The PDK used here is ASAP7 with modified .lib files: the timing, capacitance and power values were changed, while the .lef, .gds and wire RC files are unchanged. All results below are for the modified .lib, and differ from what the original PDK gives.

[config.mk]
export PLATFORM = asap7
export DESIGN_NAME = display_capture
export DESIGN_NICKNAME = d
export VERILOG_FILES = /design/src/rtl/display_capture.sv
export SDC_FILE = /design/constraint.sdc
export NUM_CORES = 1
export LEC_CHECK = 0
export ABC_AREA = 1
export BC_NLDM_LIB_FILES = /design/modified/asap7sc7p5t_AO_RVT_FF_nldm_211120.lib /design/modified/asap7sc7p5t_INVBUF_RVT_FF_nldm_220122.lib /design/modified/asap7sc7p5t_OA_RVT_FF_nldm_211120.lib /design/modified/asap7sc7p5t_SIMPLE_RVT_FF_nldm_211120.lib /design/modified/asap7sc7p5t_SEQ_RVT_FF_nldm_220123.lib
export BUFFER_PORTS_ARGS = -buffer_cell BUFx2_ASAP7_75t_R
export CORE_MARGIN = 1
export CORE_UTILIZATION = 30
export CORNER = BC
export DETAILED_ROUTE_END_ITERATION = 8
export GPL_TIMING_DRIVEN = 0
export SLEW_MARGIN = 20
export SYNTH_ARGS = -nofsm -noshare
export SYNTH_HDL_FRONTEND = slang
export SYNTH_SLANG_ARGS = --single-unit
export TNS_END_PERCENT = 5
[constraint.sdc]
# times in ps, capacitances in fF
create_clock -name Clock -period 326 [get_ports Clock]
set_input_delay 32.6 -clock Clock [delete_from_list [all_inputs] [get_ports Clock]]
set_output_delay 32.6 -clock Clock [all_outputs]
set_load 1 [all_outputs]
[src/rtl/display_capture.sv]
// Display-bus monitor: debounces {D, Digit, DP}, tracks the Digit1..Digit4 scan order,
// range-checks each digit and republishes the last good HH:MM frame with sticky error flags.
module display_capture #(
  parameter int STABLE = 2
) (
  input  logic       Clock,
  input  logic       Reset,
  input  logic [3:0] D,
  input  logic [3:0] Digit,
  input  logic       DP,
  input  logic       ClearErr,
  output logic [3:0] HourTens,
  output logic [3:0] HourUnits,
  output logic [3:0] MinTens,
  output logic [3:0] MinUnits,
  output logic [3:0] DpMask,
  output logic       FrameValid,
  output logic       DigitErr,
  output logic       OrderErr,
  output logic       RangeErr
);

  localparam logic [3:0] CNT_MAX = 4'(STABLE - 1);

  typedef enum logic [1:0] {HUNT, EXP2, EXP3, EXP4} state_t;

  // pos 0..3 = hour tens, hour units, minute tens, minute units
  function automatic logic digit_out_of_range(input logic [1:0] pos, input logic [3:0] d,
                                              input logic [3:0] hour_tens);
    logic bad;
    bad = (d > 4'd9);
    case (pos)
      2'd0:    bad = bad | (d > 4'd2);
      2'd1:    bad = bad | ({hour_tens, d} > 8'h23);
      2'd2:    bad = bad | (d > 4'd5);
      default: bad = bad;
    endcase
    return bad;
  endfunction

  logic [8:0] bus_in, s_bus_q, s_bus_d;
  logic       bus_changed;
  logic [3:0] cnt_q, cnt_d;
  logic       accepted_q, accepted_d, accept;
  state_t     state_q, state_d;

  logic [3:0] s_d, s_digit;
  logic       s_dp, is_onehot;
  logic [1:0] pos;
  logic       store, complete, range_fail;
  logic       new_digit_err, new_order_err, new_range_err;

  logic [3:0] sh_ht_q, sh_ht_d, sh_hu_q, sh_hu_d, sh_mt_q, sh_mt_d;
  logic [2:0] sh_dp_q, sh_dp_d;
  logic       bad_q, bad_d;

  logic [3:0] ht_q, ht_d, hu_q, hu_d, mt_q, mt_d, mu_q, mu_d, dpm_q, dpm_d;
  logic       fv_q, fv_d;
  logic       digit_err_q, digit_err_d, order_err_q, order_err_d, range_err_q, range_err_d;

  always_comb begin
    // Stage 0 capture and stability tracking
    bus_in      = {D, Digit, DP};
    bus_changed = (bus_in != s_bus_q);
    s_bus_d     = bus_in;
    cnt_d       = bus_changed ? 4'd0 : ((cnt_q == CNT_MAX) ? cnt_q : cnt_q + 4'd1);
    accept      = (cnt_q == CNT_MAX) && !accepted_q;
    accepted_d  = !bus_changed && (accepted_q || accept);

    s_d       = s_bus_q[8:5];
    s_digit   = s_bus_q[4:1];
    s_dp      = s_bus_q[0];
    is_onehot = (s_digit != 4'd0) && ((s_digit & (s_digit - 4'd1)) == 4'd0);
    case (s_digit)
      4'b1000: pos = 2'd0;
      4'b0100: pos = 2'd1;
      4'b0010: pos = 2'd2;
      default: pos = 2'd3;
    endcase

    store         = 1'b0;
    complete      = 1'b0;
    range_fail    = 1'b0;
    new_digit_err = 1'b0;
    new_order_err = 1'b0;
    new_range_err = 1'b0;
    state_d       = state_q;
    sh_ht_d       = sh_ht_q;
    sh_hu_d       = sh_hu_q;
    sh_mt_d       = sh_mt_q;
    sh_dp_d       = sh_dp_q;
    bad_d         = bad_q;
    ht_d          = ht_q;
    hu_d          = hu_q;
    mt_d          = mt_q;
    mu_d          = mu_q;
    dpm_d         = dpm_q;
    fv_d          = 1'b0;

    // Stage 1 sequencing on an accepted strobe
    if (accept && (s_digit != 4'd0)) begin
      if (!is_onehot) begin
        new_digit_err = 1'b1;
        state_d       = HUNT;
      end else if (pos == 2'(state_q)) begin
        store    = 1'b1;
        complete = (state_q == EXP4);
        state_d  = state_t'(2'(state_q) + 2'd1);
      end else if (state_q != HUNT) begin
        new_order_err = 1'b1;
        store         = (pos == 2'd0);
        state_d       = (pos == 2'd0) ? EXP2 : HUNT;
      end
    end

    if (store) begin
      range_fail    = digit_out_of_range(pos, s_d, sh_ht_q);
      new_range_err = range_fail;
      case (pos)
        2'd0: begin sh_ht_d = s_d; sh_dp_d[2] = s_dp; bad_d = range_fail; end
        2'd1: begin sh_hu_d = s_d; sh_dp_d[1] = s_dp; bad_d = bad_q | range_fail; end
        2'd2: begin sh_mt_d = s_d; sh_dp_d[0] = s_dp; bad_d = bad_q | range_fail; end
        default: bad_d = bad_q | range_fail;
      endcase
    end

    // Minute units come straight from the bus so the frame lands on the Digit4 store edge
    if (complete && !(bad_q || range_fail)) begin
      ht_d  = sh_ht_q;
      hu_d  = sh_hu_q;
      mt_d  = sh_mt_q;
      mu_d  = s_d;
      dpm_d = {sh_dp_q, s_dp};
      fv_d  = 1'b1;
    end

    digit_err_d = new_digit_err | (digit_err_q & ~ClearErr);
    order_err_d = new_order_err | (order_err_q & ~ClearErr);
    range_err_d = new_range_err | (range_err_q & ~ClearErr);
  end

  always_ff @(posedge Clock) begin
    if (Reset) begin
      s_bus_q     <= '0;
      cnt_q       <= '0;
      accepted_q  <= 1'b0;
      state_q     <= HUNT;
      ht_q        <= '0;
      hu_q        <= '0;
      mt_q        <= '0;
      mu_q        <= '0;
      dpm_q       <= '0;
      fv_q        <= 1'b0;
      digit_err_q <= 1'b0;
      order_err_q <= 1'b0;
      range_err_q <= 1'b0;
    end else begin
      s_bus_q     <= s_bus_d;
      cnt_q       <= cnt_d;
      accepted_q  <= accepted_d;
      state_q     <= state_d;
      ht_q        <= ht_d;
      hu_q        <= hu_d;
      mt_q        <= mt_d;
      mu_q        <= mu_d;
      dpm_q       <= dpm_d;
      fv_q        <= fv_d;
      digit_err_q <= digit_err_d;
      order_err_q <= order_err_d;
      range_err_q <= range_err_d;
    end
  end

  // Shadow frame needs no reset: a frame can only start with a Digit1 store from HUNT
  always_ff @(posedge Clock) begin
    sh_ht_q <= sh_ht_d;
    sh_hu_q <= sh_hu_d;
    sh_mt_q <= sh_mt_d;
    sh_dp_q <= sh_dp_d;
    bad_q   <= bad_d;
  end

  assign HourTens   = ht_q;
  assign HourUnits  = hu_q;
  assign MinTens    = mt_q;
  assign MinUnits   = mu_q;
  assign DpMask     = dpm_q;
  assign FrameValid = fv_q;
  assign DigitErr   = digit_err_q;
  assign OrderErr   = order_err_q;
  assign RangeErr   = range_err_q;

endmodule
[asap7_excerpts/config.mk]
# Excerpt of asap7/config.mk
# The design's config.mk overrides what is set with ?=.
export DONT_USE_CELLS          = *x1p*_ASAP7* *xp*_ASAP7*
export DONT_USE_CELLS          += SDF* ICG*
export IO_PLACER_H             ?= M4
export IO_PLACER_V             ?= M5
export PLACE_DENSITY ?= 0.60
export MIN_ROUTING_LAYER       ?= M2
export MIN_CLK_ROUTING_LAYER   ?= M4
export MAX_ROUTING_LAYER       ?= M7
[asap7_excerpts/tech.lef]
# Excerpt of asap7/lef/asap7_tech_1x_201209.lef
LAYER M1
  TYPE ROUTING ;
  DIRECTION VERTICAL ;
  PITCH 0.036 ;
  WIDTH 0.018 ;
END M1
LAYER M2
  TYPE ROUTING ;
  DIRECTION HORIZONTAL ;
  WIDTH 0.018 ;
  PITCH 0.045 0.036 ;
END M2
LAYER M3
  TYPE ROUTING ;
  DIRECTION VERTICAL ;
  PITCH 0.036 ;
  WIDTH 0.018 ;
END M3
LAYER M4
  TYPE ROUTING ;
  DIRECTION HORIZONTAL ;
  PITCH 0.048 ;
  WIDTH 0.024 ;
END M4
LAYER M5
  TYPE ROUTING ;
  DIRECTION VERTICAL ;
  PITCH 0.048 ;
  WIDTH 0.024 ;
END M5
LAYER M6
  TYPE ROUTING ;
  DIRECTION HORIZONTAL ;
  PITCH 0.064 ;
  WIDTH 0.032 ;
END M6
LAYER M7
  TYPE ROUTING ;
  DIRECTION VERTICAL ;
  PITCH 0.064 ;
  WIDTH 0.032 ;
  TYPE ROUTING ;
  DIRECTION VERTICAL ;
END M7
# Excerpt of asap7/lef/asap7sc7p5t_28_R_1x_220121a.lef
SITE asap7sc7p5t
  CLASS CORE ;
  SIZE 0.054 BY 0.270 ;
END asap7sc7p5t
[asap7_excerpts/setRC.tcl]
# Excerpt of asap7/setRC.tcl
# Resistance in kohm and capacitance in fF, per um of wire. Final timing uses extracted values instead.
set_layer_rc -layer M2 -resistance 4.62311E-02 -capacitance 1.84542E-01
set_layer_rc -layer M3 -resistance 3.63251E-02 -capacitance 1.53955E-01
set_layer_rc -layer M4 -resistance 2.03083E-02 -capacitance 1.89434E-01
set_layer_rc -layer M5 -resistance 1.93005E-02 -capacitance 1.71593E-01
set_layer_rc -layer M6 -resistance 1.18619E-02 -capacitance 1.76146E-01
set_layer_rc -layer M7 -resistance 1.25311E-02 -capacitance 1.47030E-01
set_wire_rc -signal -resistance 3.23151E-02 -capacitance 1.73323E-01
set_wire_rc -clock -resistance 5.13971E-02 -capacitance 1.44549E-01
[asap7_excerpts/modified/cells.lib]
/* Modified .lib (not the original ASAP7 values) */
/* Excerpt of the modified library that the flow read. It holds, for a selection of cell families,
   the type with the most total area after synthesis of the first run. It also covers part of the
   worst setup path after layout of the first run. Delay tables are given for some arcs of that
   path, cut to the rows and columns near its slews and loads. Where several tables fit an arc's
   edges, the slowest sets its delay; tables that set no delay on this path are left out. Further
   tables are examples, with their first few index points only. Units and nominal conditions, the
   same in each file, are given once. Other cells, attributes and tables are omitted. */
/* /design/modified/asap7sc7p5t_AO_RVT_FF_nldm_211120.lib (modified) */
library (asap7sc7p5t_AO_RVT_FF_nldm_211120) {
  delay_model : table_lookup;
  capacitive_load_unit (1,ff);
  leakage_power_unit : "1pW";
  time_unit : "1ps";
  voltage_unit : "1V";
  input_threshold_pct_fall : 50;
  input_threshold_pct_rise : 50;
  nom_voltage : 0.77;
  output_threshold_pct_fall : 50;
  output_threshold_pct_rise : 50;
  slew_lower_threshold_pct_fall : 10;
  slew_lower_threshold_pct_rise : 10;
  slew_upper_threshold_pct_fall : 90;
  slew_upper_threshold_pct_rise : 90;
  lu_table_template (delay_template_7x7_x1) {
    variable_1 : input_net_transition;
    variable_2 : total_output_net_capacitance;
  }
  cell (AOI21x1_ASAP7_75t_R) {
    area : 0.11664;
    leakage_power () {
      value : 153.506;
    }
    pin (Y) {
      direction : output;
      function : "(!A1 * !B) + (!A2 * !B)";
      timing () {
        related_pin : "B";
        timing_sense : negative_unate;
        timing_type : combinational;
        when : "(A1 * !A2)";
        cell_rise (delay_template_7x7_x1) {
          index_1 ("5, 10, 20");
          index_2 ("5.76, 11.52");
          values ( \
            "19.7465, 33.7877", \
            "21.1922, 35.2282", \
            "24.2796, 38.2312" \
          );
        }
      }
    }
    pin (A1) {
      direction : input;
      capacitance : 1.11581;
    }
    pin (A2) {
      direction : input;
      capacitance : 0.980793;
    }
    pin (B) {
      direction : input;
      capacitance : 1.11746;
    }
  }
}
/* /design/modified/asap7sc7p5t_INVBUF_RVT_FF_nldm_220122.lib (modified) */
library (asap7sc7p5t_INVBUF_RVT_FF_nldm_211120) {
  lu_table_template (delay_template_7x7_x1) {
    variable_1 : input_net_transition;
    variable_2 : total_output_net_capacitance;
  }
  cell (BUFx6f_ASAP7_75t_R) {
    area : 0.1458;
    leakage_power () {
      value : 581.874;
    }
    pin (Y) {
      direction : output;
      function : "A";
      timing () {
        related_pin : "A";
        timing_sense : positive_unate;
        timing_type : combinational;
        cell_fall (delay_template_7x7_x1) {
          index_1 ("10, 20");
          index_2 ("5.76, 11.52, 23.04");
          values ( \
            "14.8343, 17.5676, 22.3711", \
            "17.9039, 20.5871, 25.388" \
          );
        }
      }
    }
    pin (A) {
      direction : input;
      capacitance : 1.46648;
    }
  }
  cell (INVx1_ASAP7_75t_R) {
    area : 0.04374;
    leakage_power () {
      value : 38.161;
    }
    pin (Y) {
      direction : output;
      function : "!A";
      timing () {
        related_pin : "A";
        timing_sense : negative_unate;
        timing_type : combinational;
        cell_rise (delay_template_7x7_x1) {
          index_1 ("5, 10, 20");
          index_2 ("0.72, 1.44, 2.88");
          values ( \
            "5.09658, 7.03448, 10.8292", \
            "6.54694, 8.68469, 12.4623", \
            "8.59948, 11.4391, 15.9136" \
          );
        }
      }
    }
    pin (A) {
      direction : input;
      capacitance : 0.629019;
    }
  }
}
/* /design/modified/asap7sc7p5t_OA_RVT_FF_nldm_211120.lib (modified) */
library (asap7sc7p5t_OA_RVT_FF_nldm_211120) {
  lu_table_template (delay_template_7x7_x1) {
    variable_1 : input_net_transition;
    variable_2 : total_output_net_capacitance;
  }
  cell (OA21x2_ASAP7_75t_R) {
    area : 0.10206;
    pin (Y) {
      direction : output;
      function : "(A1 * B) + (A2 * B)";
      timing () {
        related_pin : "A1";
        timing_sense : positive_unate;
        timing_type : combinational;
        cell_fall (delay_template_7x7_x1) {
          index_1 ("10, 20, 40");
          index_2 ("1.44, 2.88");
          values ( \
            "21.1251, 24.0272", \
            "23.698, 26.5912", \
            "27.7652, 30.7523" \
          );
        }
      }
    }
    pin (A1) {
      direction : input;
      capacitance : 0.482318;
    }
    pin (A2) {
      direction : input;
      capacitance : 0.505822;
    }
    pin (B) {
      direction : input;
      capacitance : 0.49633;
    }
  }
  cell (OAI21x1_ASAP7_75t_R) {
    area : 0.11664;
    leakage_power () {
      value : 145.604;
    }
    pin (Y) {
      direction : output;
      function : "(!A1 * !A2) + (!B)";
    }
    pin (A1) {
      direction : input;
      capacitance : 0.966584;
    }
    pin (A2) {
      direction : input;
      capacitance : 0.841558;
    }
    pin (B) {
      direction : input;
      capacitance : 1.07553;
    }
  }
}
/* /design/modified/asap7sc7p5t_SIMPLE_RVT_FF_nldm_211120.lib (modified) */
library (asap7sc7p5t_SIMPLE_RVT_FF_nldm_250407) {
  lu_table_template (delay_template_7x7) {
    variable_1 : input_net_transition;
    variable_2 : total_output_net_capacitance;
  }
  power_lut_template (power_template_7x7) {
    variable_1 : input_transition_time;
    variable_2 : total_output_net_capacitance;
  }
  cell (AND2x2_ASAP7_75t_R) {
    area : 0.08748;
    cell_leakage_power : 114.237;
    leakage_power () {
      value : 114.237;
    }
    pin (Y) {
      direction : output;
      function : "(A * B)";
    }
    pin (A) {
      direction : input;
      capacitance : 0.531595;
    }
    pin (B) {
      direction : input;
      capacitance : 0.54239;
    }
  }
  cell (AND2x4_ASAP7_75t_R) {
    area : 0.1458;
    pin (Y) {
      direction : output;
      function : "(A * B)";
      timing () {
        related_pin : "A";
        timing_sense : positive_unate;
        timing_type : combinational;
        cell_fall (delay_template_7x7) {
          index_1 ("10, 20, 40");
          index_2 ("2.88, 5.76");
          values ( \
            "11.4987, 13.1054", \
            "13.8771, 15.4825", \
            "17.5573, 19.2362" \
          );
        }
      }
    }
    pin (A) {
      direction : input;
      capacitance : 1.06059;
    }
    pin (B) {
      direction : input;
      capacitance : 1.02206;
    }
  }
  cell (NAND2x1_ASAP7_75t_R) {
    area : 0.08748;
    cell_leakage_power : 141.664;
    leakage_power () {
      value : 141.664;
    }
    pin (Y) {
      direction : output;
      function : "(!A) + (!B)";
      internal_power () {
        related_pin : "B";
        rise_power (power_template_7x7) {
          index_1 ("5, 10");
          index_2 ("0.72, 1.44, 2.88");
          values ( \
            "0.398848, 0.436069, 0.470127", \
            "0.363773, 0.396066, 0.433629" \
          );
        }
      }
    }
    pin (A) {
      direction : input;
      capacitance : 0.852394;
    }
    pin (B) {
      direction : input;
      capacitance : 0.853634;
    }
  }
  cell (NAND2x2_ASAP7_75t_R) {
    area : 0.1458;
    pin (Y) {
      direction : output;
      function : "(!A) + (!B)";
      timing () {
        related_pin : "A";
        timing_sense : negative_unate;
        timing_type : combinational;
        cell_fall (delay_template_7x7) {
          index_1 ("20, 40, 80");
          index_2 ("2.88, 5.76");
          values ( \
            "7.88559, 10.724", \
            "9.3995, 12.8097", \
            "10.9407, 15.458" \
          );
        }
      }
    }
    pin (A) {
      direction : input;
      capacitance : 1.65828;
    }
    pin (B) {
      direction : input;
      capacitance : 1.75519;
    }
  }
  cell (NOR2x1_ASAP7_75t_R) {
    area : 0.08748;
    cell_leakage_power : 61.9284;
    leakage_power () {
      value : 61.9284;
    }
    pin (Y) {
      direction : output;
      function : "(!A * !B)";
      internal_power () {
        related_pin : "B";
        rise_power (power_template_7x7) {
          index_1 ("5, 10, 20");
          index_2 ("0.72, 1.44, 2.88");
          values ( \
            "0.821716, 0.840705, 0.855979", \
            "0.800602, 0.816351, 0.837104", \
            "0.796871, 0.804862, 0.818098" \
          );
        }
      }
    }
    pin (A) {
      direction : input;
      capacitance : 0.904235;
    }
    pin (B) {
      direction : input;
      capacitance : 0.916478;
    }
  }
  cell (NOR2x2_ASAP7_75t_R) {
    area : 0.1458;
    pin (Y) {
      direction : output;
      function : "(!A * !B)";
      timing () {
        related_pin : "A";
        timing_sense : negative_unate;
        timing_type : combinational;
        cell_fall (delay_template_7x7) {
          index_1 ("10, 20, 40");
          index_2 ("1.44, 2.88, 5.76");
          values ( \
            "7.43306, 9.03276, 12.0974", \
            "9.42973, 11.4576, 14.8614", \
            "12.1242, 14.7915, 19.2079" \
          );
        }
      }
    }
    pin (A) {
      direction : input;
      capacitance : 1.7499;
    }
    pin (B) {
      direction : input;
      capacitance : 1.84806;
    }
  }
  cell (OR4x1_ASAP7_75t_R) {
    area : 0.10206;
    cell_leakage_power : 145.458;
    leakage_power () {
      value : 145.458;
    }
    pin (Y) {
      direction : output;
      function : "(A) + (B) + (C) + (D)";
      timing () {
        related_pin : "A";
        timing_sense : positive_unate;
        timing_type : combinational;
        cell_rise (delay_template_7x7) {
          index_1 ("5, 10");
          index_2 ("0.72, 1.44");
          values ( \
            "8.15597, 9.83996", \
            "9.32132, 11.0073" \
          );
        }
      }
    }
    pin (A) {
      direction : input;
      capacitance : 0.584668;
    }
    pin (B) {
      direction : input;
      capacitance : 0.546144;
    }
    pin (C) {
      direction : input;
      capacitance : 0.544977;
    }
    pin (D) {
      direction : input;
      capacitance : 0.561094;
    }
  }
  cell (XOR2x2_ASAP7_75t_R) {
    area : 0.16038;
    cell_leakage_power : 287.05;
    leakage_power () {
      value : 287.05;
    }
    pin (Y) {
      direction : output;
      function : "(A * !B) + (!A * B)";
      timing () {
        related_pin : "A";
        timing_sense : non_unate;
        timing_type : combinational;
        cell_rise (delay_template_7x7) {
          index_1 ("5, 10, 20");
          index_2 ("1.44, 2.88");
          values ( \
            "17.3685, 19.3123", \
            "18.4717, 20.4187", \
            "20.3905, 22.339" \
          );
        }
      }
    }
    pin (A) {
      direction : input;
      capacitance : 0.955993;
    }
    pin (B) {
      direction : input;
      capacitance : 1.03847;
    }
  }
}
/* /design/modified/asap7sc7p5t_SEQ_RVT_FF_nldm_220123.lib (modified) */
library (asap7sc7p5t_SEQ_RVT_FF_nldm_220123) {
  lu_table_template (delay_template_7x7) {
    variable_1 : input_net_transition;
    variable_2 : total_output_net_capacitance;
  }
  power_lut_template (passive_power_template_7x1) {
    variable_1 : input_transition_time;
  }
  cell (DFFHQNx1_ASAP7_75t_R) {
    area : 0.2916;
    leakage_power () {
      value : 238.103;
    }
    pin (QN) {
      direction : output;
      function : "IQN";
      timing () {
        related_pin : "CLK";
        timing_sense : non_unate;
        timing_type : rising_edge;
        cell_fall (delay_template_7x7) {
          index_1 ("20, 40");
          index_2 ("5.76, 11.52");
          values ( \
            "69.4268, 88.2142", \
            "74.4049, 93.179" \
          );
        }
      }
    }
    pin (CLK) {
      direction : input;
      capacitance : 0.480249;
      internal_power () {
        when : "(!D * !QN)";
        fall_power (passive_power_template_7x1) {
          index_1 ("5, 10, 20");
          values ( \
            "1.10951, 1.10055, 1.09258" \
          );
        }
      }
    }
    pin (D) {
      direction : input;
      capacitance : 0.571642;
    }
    ff (IQN,IQNN) {
      clocked_on : "CLK";
      next_state : "!D";
    }
  }
}
Results with the modified .lib:
=== Word level (Yosys, flattened, before mapping) ===
Index checks and enable logic that the tools add are counted.

* Bits in registers: 56
* Input bits: 12

* Add/subtract/negate cells: 3
* Magnitude comparators: 4
* Equal/unequal tests: 10
* Mux-type cells: 23
* Bitwise logic cells: 12
* Reduce and logical (&&, ||, !) cells: 19

{| class="wikitable"
|+ Operators with widths
! operator !! count
|-
| $mux 1 || 18
|-
| $ne 9x9->1 || 1
|-
| $gt 8x6->1 const B || 1
|-
| $reduce_and 2->1 || 4
|-
| $or 1x1->1 || 7
|-
| $mux 2 || 3
|-
| $pmux 2 s3 || 1
|-
| $logic_and 1x1->1 || 5
|-
| $add 4x1->4 const B || 1
|-
| $and 4x4->4 || 1
|-
| $eq 2x2->1 const B || 2
|-
| $eq 4x1->1 const B || 1
|-
| $eq 4x2->1 const B || 1
|-
| $eq 4x3->1 const B || 1
|-
| $eq 4x4->1 const B || 1
|-
| $gt 4x2->1 const B || 1
|-
| $gt 4x3->1 const B || 1
|-
| $gt 4x4->1 const B || 1
|-
| $logic_not 4->1 || 1
|-
| $reduce_bool 4->1 || 1
|-
| $sub 4x1->4 const B || 1
|-
| $and 1x1->1 || 3
|-
| $logic_not 1->1 || 3
|-
| $ne 3x1->1 const B || 1
|-
| 9 further kinds || 10
|}

=== Logic depth before layout (Yosys ltp) ===
Gate-level depths: netlist of the first run.

* Word-level depth: 13
* Depth in mapped cells: 11
* Mapped depth without buffers: 11

=== Worst setup path after synthesis of the first run ===
Ideal clock, no wire load.

* Kind: register -> register
* Start: register s_bus_q[4]
* End: register dpm_q[3], in the netlist DpMask[3]
* Library setup time: 19.1 ps
* Arrival: 184.2 ps
* Data required time: 306.9 ps
* Path slack: 122.7 ps
* Cell stages (with the launch flop): 9
* Path buffers: 1
* Period minus slack after synthesis: 203.3 ps
* Cells stage by stage: DFFHQNx1 -> NAND2x1 -> NOR2x2 -> OA21x2 -> AOI21x1 -> NAND2x2 -> BUFx6f -> AND2x4 -> NOR2x2

* Cells in the longest elaborated chain, start to end: 11
* Elaborated cells between the ends (all ways): 27
* Those cells by class: add/sub (1); eq/ne (6); mux (11); bitwise (1); reduce/logical (8)

{| class="wikitable"
|+ Ends and longest elaborated chain
! what !! line !! source
|-
| start: declaration || 41 || <nowiki>logic [8:0] bus_in, s_bus_q, s_bus_d;</nowiki>
|-
| start signal: assignment || 158 || <nowiki>s_bus_q <= s_bus_d;</nowiki>
|-
| $eq 4x2->1 (tied with other cells) || 74 || <nowiki>case (s_digit)</nowiki>
|-
| $pmux 2 s3 || 74 ||
|-
| $logic_not 2->1 || 32, 111 ||
|-
| $mux 1 || 109 || <nowiki>end else if (state_q != HUNT) begin</nowiki>
|-
| $mux 1 || 105 || <nowiki>end else if (pos == 2'(state_q)) begin</nowiki>
|-
| $mux 1 || 102 || <nowiki>if (!is_onehot) begin</nowiki>
|-
| $mux 1 || 101 || <nowiki>if (accept && (s_digit != 4'd0)) begin</nowiki>
|-
| $mux 1 || 116 || <nowiki>if (store) begin</nowiki>
|-
| $logic_or 1x1->1 || 128 || <nowiki>if (complete && !(bad_q || range_fail)) begin</nowiki>
|-
| $logic_not 1->1 || 128 ||
|-
| $logic_and 1x1->1 * || 128 ||
|-
| end signal: assignment || 166 || <nowiki>dpm_q <= dpm_d;</nowiki>
|-
| end: declaration || 57 || <nowiki>logic [3:0] ht_q, ht_d, hu_q, hu_d, mt_q, mt_d, mu_q, mu_d, dpm_q, dpm_d;</nowiki>
|}

Mark *: on every way between the ends. The rest lies on a longest branch, timed or not. The select of a mux whose other input is x is not followed.
A chain may end at the register's enable or synchronous reset.

=== Worst setup path after layout of the first run ===
* Start: register s_bus_q[4]
* End: register hu_q[3], in the netlist HourUnits[3]

* Cells in the longest elaborated chain, start to end: 11
* Elaborated cells between the ends (all ways): 27
* Those cells by class: add/sub (1); eq/ne (6); mux (11); bitwise (1); reduce/logical (8)

{| class="wikitable"
|+ Ends and longest elaborated chain
! what !! line !! source
|-
| $eq 4x2->1 (tied with other cells) || 74 ||
|-
| $pmux 2 s3 || 74 ||
|-
| $logic_not 2->1 || 32, 111 ||
|-
| $mux 1 || 109 ||
|-
| $mux 1 || 105 ||
|-
| $mux 1 || 102 ||
|-
| $mux 1 || 101 ||
|-
| $mux 1 || 116 ||
|-
| $logic_or 1x1->1 || 128 ||
|-
| $logic_not 1->1 || 128 ||
|-
| $logic_and 1x1->1 * || 128 ||
|-
| end signal: assignment || 163 || <nowiki>hu_q <= hu_d;</nowiki>
|-
| end: declaration || 57 ||
|}

Marks and branches as above.

=== Cells and area after synthesis of the first run, for the excerpt's cell types ===
{| class="wikitable"
|+ Instances and area
! library cell !! count !! area of all instances (µm²)
|-
| DFFHQNx1 || 56 || 16.330
|-
| NAND2x1 || 51 || 4.461
|-
| NOR2x1 || 48 || 4.199
|-
| NOR2x2 || 23 || 3.353
|-
| AND2x2 || 37 || 3.237
|-
| INVx1 || 44 || 1.925
|-
| AND2x4 || 9 || 1.312
|-
| XOR2x2 || 8 || 1.283
|-
| BUFx6f || 6 || 0.875
|-
| AOI21x1 || 7 || 0.816
|-
| NAND2x2 || 5 || 0.729
|-
| OAI21x1 || 3 || 0.350
|-
| OA21x2 || 2 || 0.204
|-
| OR4x1 || 1 || 0.102
|-
| other types (12) || 46 || 6.371
|-
| total || 346 || 45.548
|}

=== Worst setup path after layout of the first run, arc by arc ===
Loads are pin plus wire capacitance. Wire resistance can move a delay away from a plain table lookup.

* Kind: register -> register
* Launch clock arrival: 44.4 ps

{| class="wikitable"
|+ Arcs
! library cell !! arc !! edges !! wire delay to the input (ps) !! slew at the input (ps) !! output load (fF) !! cell delay (ps) !! output arrival (ps)
|-
| DFFHQNx1 || CLK to QN || rise to fall || 0.0 || 22.4 || 6.60 || 72.3 || 116.7
|-
| NAND2x1 || A to Y || fall to rise || 0.9 || 55.7 || 3.90 || 26.2 || 143.9
|-
| NOR2x2 || A to Y || rise to fall || 0.3 || 31.8 || 4.31 || 15.3 || 159.4
|-
| OA21x2 || A1 to Y || fall to fall || 0.3 || 18.0 || 1.21 || 22.7 || 182.3
|-
| AOI21x1 || B to Y || fall to rise || 0.1 || 8.8 || 6.02 || 20.9 || 203.3
|-
| NAND2x2 || A to Y || rise to fall || 1.4 || 39.7 || 3.99 || 10.6 || 215.3
|-
| BUFx6f || A to Y || fall to fall || 0.2 || 13.8 || 12.41 || 17.9 || 233.3
|-
| AND2x4 || A to Y || fall to fall || 2.9 || 17.4 || 1.85 || 12.7 || 248.9
|-
| NOR2x2 || A to Y || fall to rise || 0.2 || 4.5 || 0.60 || 4.9 || 254.0
|}

* Arrival: 254.0 ps
* Data required time: 362.8 ps
* Path slack: 108.8 ps

Results with the modified .lib:
==> results of run 1 <==
routing by layer:
metal / vias up / track usage [%] / wire [microns]
M7: - / 0 / 0
M6: 0 / 0 / 0
M5: 0 / 1.30 / 20
M4: 26 / 1.34 / 33
M3: 76 / 8.70 / 326
M2: 1340 / 9.76 / 312
M1: 1142 / - / -
cells in the mapped netlist (all sizes together):
master and n:
AOI21 7, INV 49, OAI21 3, OR2 1, AOI22 3, AO21 3, AND4 2, DFFHQN 56
AND2 46, XOR2 8, AO32 1, OA21 2, NAND2 56, BUF 9, NOR2 71, AO22 1
NOR3 1, OR4 1, AOI211 2, NAND3 24
state kept, by name (all words and copies together), names as in the netlist, 4 cells and up:
| register | count |
|---|---|
| sh_mt_q | 4 |
| MinTens | 4 |
| DpMask | 4 |
| cnt_q | 4 |
| sh_hu_q | 4 |
| HourTens | 4 |
| s_bus_q | 9 |
| sh_ht_q | 4 |
| MinUnits | 4 |
| HourUnits | 4 |
power by group:
group	switching (mW)	total [mW]	internal, mW	leakage, nW
Combinational	0.0304	0.0642	0.0338	41.6
Sequential	0.00403	0.396	0.392	13.6
Clock	0.0828	0.194	0.111	1.59
cells by family after synthesis:
family | share of synthesized area (%)
AO/OA/AOI/OAI | 5.86
buffers and inverters | 7.27
flip-flops | 35.9
XOR/XNOR | 2.82
AND/OR/NAND/NOR | 48.2
stage by stage:
step | instance area (sq um) | utilization (%) | total power [mW] | cells
2_1_floorplan | 45.5 | - | 0.463 | 346
3_3_place_gp | 50.7 | 34.0 | 0.473 | 470
3_5_place_dp | 50.7 | 34.0 | 0.473 | 470
4_1_cts | 52.4 | 35.2 | 0.659 | 489
5_1_grt | 52.4 | 35.2 | 0.667 | 489
6_report | 52.4 | 35.2 | 0.655 | 489
worst paths after layout:
| check | slack, ps | end | depth (start not counted) |
|---|---|---|---|
| hold / removal | 1 | state_q[1]$_SDFFE_PP0P_ | 2 |
| setup reg to reg | 109 | HourUnits[3]$_SDFFE_PP0P_ | 8 |
| hold reg to reg | 44 | bad_q$_DFFE_PP_ | 1 |
| setup / recovery | 109 | HourUnits[3]$_SDFFE_PP0P_ | 8 |
area by class of cell:
class	count	share of cell area, %
buffer	9	2.09
clock buffer	7	1.59
clock inverter	1	0.223
inverter	49	4.23
multi-input combinational	232	49.4
sequential	56	31.2
tap	90	5.01
timing repair buffer	45	6.26
repair_timing:
item / in CTS / in global routing
hold endpoints to repair: 10 / 0
hold buffers: 11 / 0
resized for setup: 0 / 0
==> impl_metrics.csv, run 1 <==
group,metric,value,unit
layout,final_net_count,410,
global_routing,number_of_global_route_vias_before_repair,2697,
global_routing,grt-ovfl-total,0,
logic_synthesis,synth_area_leader_cell,"DFFHQNx1",
layout,drive_above_1_share,38.6,%
drt,dr.pass1.iters,2,
clocking,number_of_buffers_added_by_the_clock_tree_synthesis_step,5,
drt,drc_errors,0,
die,chip_height,14.3,microns
critical_path,crit_arrival,254,ps
timing,worst-slew-pin-transition,61.0,ps
timing,finalHoldViolCount,0,
global_routing,grt_use_total,4.35,%
clocking,tritoncts,"built",
layout,n_fill_cell,731,
critical_path,cp-end-kind,"register",
timing,total_neg_setup_slack,0,ps
critical_path,rr_startpoint,"s_bus_q[4]$_SDFF_PP0_",
timing,hold-worst-slack,1.09,ps
drt,avgViaCountPerCell,5.28,
global_routing,grt_first_pass_wirelength,1180,microns
die,start_util,30.6,%
timing,final.period_utilization,66.6,%
logic_synthesis,synth-warning-count,1,
layout,final_cell_mix,"DFFHQNx1, NAND2x1, NOR2x1, BUFx2, INVx1",
logic_synthesis,synthesis.area_per_instance,0.132,sq um
power,power.leakage,56.8,nW
critical_path,critical_path.startpoint_type,"register",
die,core_region_area,149,sq um
placement,placement.io_buffers,34,
logic_synthesis,post-synth-top-area-fraction,35.9,%
critical_path,critical_path.slowest_cell,"DFFHQNx1",
layout,num_antenna_cells,0,
timing,slew_violations,0,
timing,max-slew-margin-rel,80.9,%
job,drv_cap,0,
clocking,h-tree-depth,2,
drt,detail-route-antenna-nets,0,
critical_path,critical_path.max_fanout,10,
logic_synthesis,netlist-cell-type-count,26,
logic_synthesis,syn-cell-area,45.5,sq um
drt,initialDrtViolationCount,13,
critical_path,timing_worst_setup_path_type,"register to register",
clocking,path_clk_slew,22,ps
clocking,clock_tree.root_cell,"BUFx4",
timing,final.min_clock_period,217,ps
logic_synthesis,post_synth_inst_count,346,
layout,multi_input_area,25.9,sq um
global_routing,grt_max_degree,18,
timing,fmaxAchievable,4.60,GHz
hold_path,min-delay-start,"Reset",
layout,layout.area.seq,16.3,sq um
timing,finalSetupViolations,0,
layout,syn_to_final_growth,15.0,%
critical_path,timing.critical_path.required,363,ps
power,power.density_cell_area,12500,mW/mm^2
die,die-width,14.3,microns
critical_path,timing.critical_path.slowest_cell_delay,72,ps
logic_synthesis,seq_area_frac_synth,35.9,%
hold_path,hold_path.class,"input port to register",
layout,layout.cells.most_common,"DFFHQNx1",
placement,place_hpwl,552,microns
clocking,clkLatencyLatePin,44,ps
critical_path,setup.worst_path.start,"s_bus_q[4]$_SDFF_PP0_",
clocking,clock_path_buffers,2,
clocking,postCtsSetupBuffers,0,
critical_path,crit_chain,"NAND2x1 > NOR2x2 > OA21x2 > AOI21x1 > NAND2x2 > BUFx6f > AND2x4 > NOR2x2",
die,row_count,45,
die,io_pins,36,
critical_path,cp_common_cell,"NOR2x2",
timing,fin_worst_skew,2.74,ps
drt,post_drt_wl_per_cell,1.42,microns
placement,place_ws,107,ps
critical_path,crit_buf_inv,1,
drt,route.final.wire_length,692,microns
logic_synthesis,synth_nets,358,
status,status,"completed",
timing,setup_ws,109,ps
timing,rsz_0062_raised_after_global_routing,"false",
placement,routabilityCongestion,0.515,
logic_synthesis,ys_ff_latch,56,
die,floorplan.die_area,205,sq um
power,vdd_ir_drop_max,3.31,mV
critical_path,path_delay_family,"flip-flops",
clocking,numClockSinks,56,
drt,num_vias,2584,
logic_synthesis,yosys-top-cells-area,"DFFHQNx1, NAND2x1, NOR2x1, NAND3x1, NOR2x2",
Power figures use the tool's default switching activity.
==> run 2: changes to the inputs <==
clock period = 185 ps   (was 326 ps; I/O delays follow)
Results with the modified .lib:
==> impl_metrics.csv, run 2 (same netlist as run 1, synthesis figures left out) <==
group,metric,value,unit
critical_path,worst-r2r-cell-count,10,
critical_path,timing.critical_path.required,222,ps
layout,num_antenna_cells,0,
critical_path,cp_common_cell,"NAND2x1",
critical_path,crit_cells,10,
drt,detail-route-antenna-nets,0,
global_routing,grt-ovfl-total,0,
drt,avgViaCountPerCell,5.23,
layout,finish.cell_count_without_fillers,509,
drt,num_vias,2662,
layout,top_register,"s_bus_q",
hold_path,min-delay-start,"D[0]",
critical_path,rr_startpoint,"s_bus_q[2]$_SDFF_PP0_",
critical_path,timing_worst_setup_path_type,"register to register",
clocking,h-tree-depth,2,
placement,dp.cells,470,
clocking,number_of_buffers_added_by_the_clock_tree_synthesis_step,5,
layout,fin_area,54.3,sq um
critical_path,setup.worst_path.start,"s_bus_q[2]$_SDFF_PP0_",
layout,largest_register_ffs,9,
die,core_region_area,149,sq um
critical_path,critical_path.startpoint_type,"register",
critical_path,critical_path.slowest_cell,"DFFHQNx2",
global_routing,grt_max_degree,19,
global_routing,grt_use_total,4.47,%
critical_path,path_delay_family,"simple AND/OR/NAND/NOR gates",
clocking,clock_path_buffers,2,
clocking,tritoncts,"built",
timing,total_neg_setup_slack,-552,ps
critical_path,crit_buf_inv,2,
timing,slew_violations,0,
hold_path,min_delay_path_depth,4,
timing,rsz_0062_raised_after_global_routing,"true",
drt,drc_errors,0,
die,io_pins,36,
power,power.density_cell_area,21000,mW/mm^2
drt,initialDrtViolationCount,41,
timing,finalHoldViolCount,0,
timing,final.min_clock_period,206,ps
die,floorplan.die_area,205,sq um
die,start_util,30.6,%
timing,setup_ws,-21.3,ps
placement,placement.io_buffers,34,
global_routing,grt_first_pass_wirelength,1200,microns
status,violated_checks,"negative setup slack",
drt,route.final.wire_length,711,microns
die,chip_height,14.3,microns
status,status,"finished, violations left",
layout,final_net_count,430,
drt,dr.pass1.iters,2,
critical_path,crit_arrival,243,ps
critical_path,crit_chain,"AND2x2 > NAND3x1 > INVx1 > NAND2x1 > NAND2x1 > AOI21x1 > NAND2x2 > BUFx6f > AND2x4 > NOR2x2",
clocking,path_clk_slew,23,ps
critical_path,timing.critical_path.slowest_cell_delay,68,ps
critical_path,cp-end-kind,"register",
critical_path,critical_path.max_fanout,10,
layout,layout.cells.most_common,"BUFx2",
placement,routabilityCongestion,0.536,
timing,fmaxAchievable,4.85,GHz
timing,final.period_utilization,112,%
power,vdd_ir_drop_max,5.78,mV
clocking,numClockSinks,56,
power,power.leakage,59.7,nW
layout,layout.area.seq,16.4,sq um
layout,syn_to_final_growth,19.3,%
timing,worst-slew-pin-transition,49.4,ps
placement,place_ws,-34.3,ps
layout,final_cell_mix,"BUFx2, DFFHQNx1, NAND2x1, NOR2x1, INVx1",
layout,final_core_utilization,36.5,%
placement,cell_area_after_placement,50.7,sq um
global_routing,number_of_global_route_vias_before_repair,2664,
drt,post_drt_wl_per_cell,1.40,microns
timing,finalSetupViolations,37,
clocking,clkLatencyLatePin,45,ps
placement,place_hpwl,548,microns
timing,fin_worst_skew,2.76,ps
job,drv_cap,0,
layout,multi_input_area,26.1,sq um
die,die-width,14.3,microns
layout,drive_above_1_share,43.4,%
layout,n_fill_cell,721,
die,row_count,45,
hold_path,hold_path.class,"input port to register",
timing,max-slew-margin-rel,84.5,%
clocking,clock_tree.root_cell,"BUFx4",
## run 2: tightest hold or removal path: stages
cell	delay (ps)
BUFx2	10
BUFx2	13
BUFx2	12
AND2x2	9
## run 2: repair_timing
action,4_1_cts,5_1_grt
pin swaps,3,2
endpoints found under the hold margin,15,0
hold buffers,27,0
setup buffers,4,0
endpoints found under the setup margin,39,39
gates resized for setup,6,1
## run 2: final cells by class
type                       count  share of cell area (%)
buffer                         9                    2.01
clock buffer                   6                    1.21
clock inverter                 2                   0.751
multi-input combinational    232                    48.1
inverter                      49                    4.08
tap                           90                    4.83
timing repair buffer          65                    8.83
sequential                    56                    30.2
## run 2: worst paths after layout
check                                 to  slack (ps)
setup / recovery  DpMask[3]$_SDFFE_PP0P_         -21
hold / removal     s_bus_q[5]$_SDFF_PP0_           1
setup reg to reg  DpMask[3]$_SDFFE_PP0P_         -21
hold reg to reg          bad_q$_DFFE_PP_          44
## run 2: where the power goes
group / total (mW) / switching (mW) / internal (mW)
clock: 0.311 / 0.151 / 0.160
combinational: 0.132 / 0.0575 / 0.0743
sequential: 0.699 / 0.00674 / 0.692
## run 2: routing by layer
layer	share of wire [%]	wire length [microns]	global-route usage (%)
M2	44	313	10.2
M3	48	341	8.89
M4	5.3	38	1.34
M5	2.5	18	1.20
M6	0	0	0
M7	0	0	0
## run 2: stage by stage
step                      power, mW  hold WS (ps)
after floorplan               0.817          15.0
after global placement        0.834          28.3
after detailed placement      0.834          28.4
after CTS                      1.15          1.57
after global routing           1.17         0.358
final                          1.14          1.50
==> run 3: changes to the inputs <==
SETUP_SLACK_MARGIN = 40.0   (was default)
clock period = 236 ps   (was 185 ps; I/O delays follow)
Results with the modified .lib:
==> impl_metrics.csv, run 3 (same netlist as run 1, synthesis figures left out) <==
group,metric,value,unit
status,status,"completed",
layout,drive_above_1_share,42.1,%
clocking,path_clk_slew,23,ps
job,drv_cap,0,
die,row_count,45,
critical_path,critical_path.max_fanout,10,
drt,route.final.wire_length,697,microns
clocking,clock_path_buffers,2,
clocking,numClockSinks,56,
timing,finalHoldViolCount,0,
clocking,number_of_buffers_added_by_the_clock_tree_synthesis_step,5,
hold_path,hold_path.class,"input port to register",
timing,total_neg_setup_slack,0,ps
clocking,clock_tree.root_cell,"BUFx4",
timing,fmaxAchievable,4.86,GHz
critical_path,timing.critical_path.required,273,ps
clocking,tritoncts,"built",
placement,place_hpwl,548,microns
die,floorplan.die_area,205,sq um
critical_path,timing_worst_setup_path_type,"register to register",
layout,syn_to_final_growth,18.0,%
die,chip_height,14.3,microns
clocking,h-tree-depth,2,
die,core_region_area,149,sq um
critical_path,critical_path.startpoint_type,"register",
layout,layout.cells.most_common,"BUFx2",
drt,dr.pass1.iters,3,
global_routing,number_of_global_route_vias_before_repair,2642,
power,vdd_ir_drop_max,4.53,mV
drt,detail-route-antenna-nets,0,
timing,slew_violations,0,
layout,largest_register_ffs,9,
timing,final.period_utilization,87.2,%
global_routing,grt_first_pass_wirelength,1190,microns
layout,num_antenna_cells,0,
global_routing,grt_use_total,4.40,%
clocking,clkLatencyLatePin,45,ps
layout,final_core_utilization,36.1,%
global_routing,grt-ovfl-total,0,
die,start_util,30.6,%
timing,finalSetupViolations,0,
timing,final.min_clock_period,206,ps
placement,placement.io_buffers,34,
critical_path,cp-end-kind,"register",
die,die-width,14.3,microns
die,io_pins,36,
timing,rsz_0062_raised_after_global_routing,"true",
drt,avgViaCountPerCell,5.25,
placement,routabilityCongestion,0.536,
timing,fin_worst_skew,2.79,ps
layout,final_net_count,424,
timing,max-slew-margin-rel,84.9,%
power,power.density_cell_area,16600,mW/mm^2
drt,num_vias,2641,
layout,top_register,"s_bus_q",
drt,post_drt_wl_per_cell,1.39,microns
timing,worst-slew-pin-transition,48.2,ps
critical_path,crit_arrival,242,ps
layout,final_cell_mix,"BUFx2, DFFHQNx1, NAND2x1, NOR2x1, INVx1",
drt,drc_errors,0,
drt,initialDrtViolationCount,30,
power,power.leakage,58.7,nW
global_routing,grt_max_degree,19,
## run 3: cell types whose count changed in the layout (fill, tap and decap cells not counted)
cell and delta:
AND2x2 +1, BUFx2 -6, NAND2x1 +2, NAND2x2 -2
AND2x4 -1
## run 3: final cells by class
type / count / area [sq um]
clock inverter: 2 / 0.408
timing repair buffer: 59 / 4.36
clock buffer: 6 / 0.656
buffer: 9 / 1.09
fill: 722 / 95.2
tap: 90 / 2.62
sequential: 56 / 16.4
multi-input combinational: 232 / 26.0
inverter: 49 / 2.22
## run 3: where the power goes
group          switching [mW]  total (mW)  internal, mW
Combinational          0.0442      0.0995        0.0553
Clock                   0.119       0.244         0.125
Sequential            0.00524       0.548         0.543
Total                   0.168       0.891         0.723
## run 3: timing repair
| item | in CTS | in global routing |
|---|---|---|
| endpoints found under the hold margin | 15 | 0 |
| cloned | 0 | 0 |
| setup buffers | 4 | 0 |
| resized for setup | 4 | 0 |
| pin swaps | 1 | 1 |
| hold buffers | 21 | 0 |
| setup endpoints to repair | 37 | 37 |
## run 3: path summary, 6_finish.rpt
check | from | endpoint | slack, ps | cells past startpoint
worst max register to register | s_bus_q[2]$_SDFF_PP0_ | DpMask[3]$_SDFFE_PP0P_ | 30 | 10
worst max-delay path | s_bus_q[2]$_SDFF_PP0_ | DpMask[3]$_SDFFE_PP0P_ | 30 | 10
worst min-delay path | ClearErr | RangeErr$_SDFF_PP0_ | 2 | 4
worst min register to register | bad_q$_DFFE_PP_ | bad_q$_DFFE_PP_ | 44 | 1
## run 3: routing by layer
| metal | vias to the layer above | routed length (microns) | global-route usage (%) |
|---|---|---|---|
| M1 | 1170 | - | - |
| M6 | 0 | 0 | 0 |
| M5 | 0 | 20 | 1.20 |
| M7 | - | 0 | 0 |
| M2 | 1375 | 312 | 10.0 |
| M3 | 71 | 333 | 8.76 |
| M4 | 25 | 30 | 1.34 |
## run 3: per-stage QoR
stage | instance area, sq um | cells | power, mW | hold WS [ps] | setup slack, ps
floorplan | 45.6 | 346 | 0.640 | 20.1 | 36.5
global placement | 50.7 | 470 | 0.654 | 33.4 | 19.1
detailed placement | 50.7 | 470 | 0.654 | 33.5 | 16.7
CTS | 53.7 | 503 | 0.898 | 1.23 | 32.3
global route | 53.7 | 503 | 0.910 | 1.13 | 23.5
finish | 53.7 | 503 | 0.891 | 1.98 | 30.3
## run 3: worst max-delay path: stages (launching register included)
cell and delay (ps):
DFFHQNx2 68, AND2x2 19, NAND3x1 11, INVx1 13
NAND2x1 11, NAND2x1 6, AOI21x1 20, NAND2x2 10
BUFx6f 18, AND2x4 13, NOR2x2 5
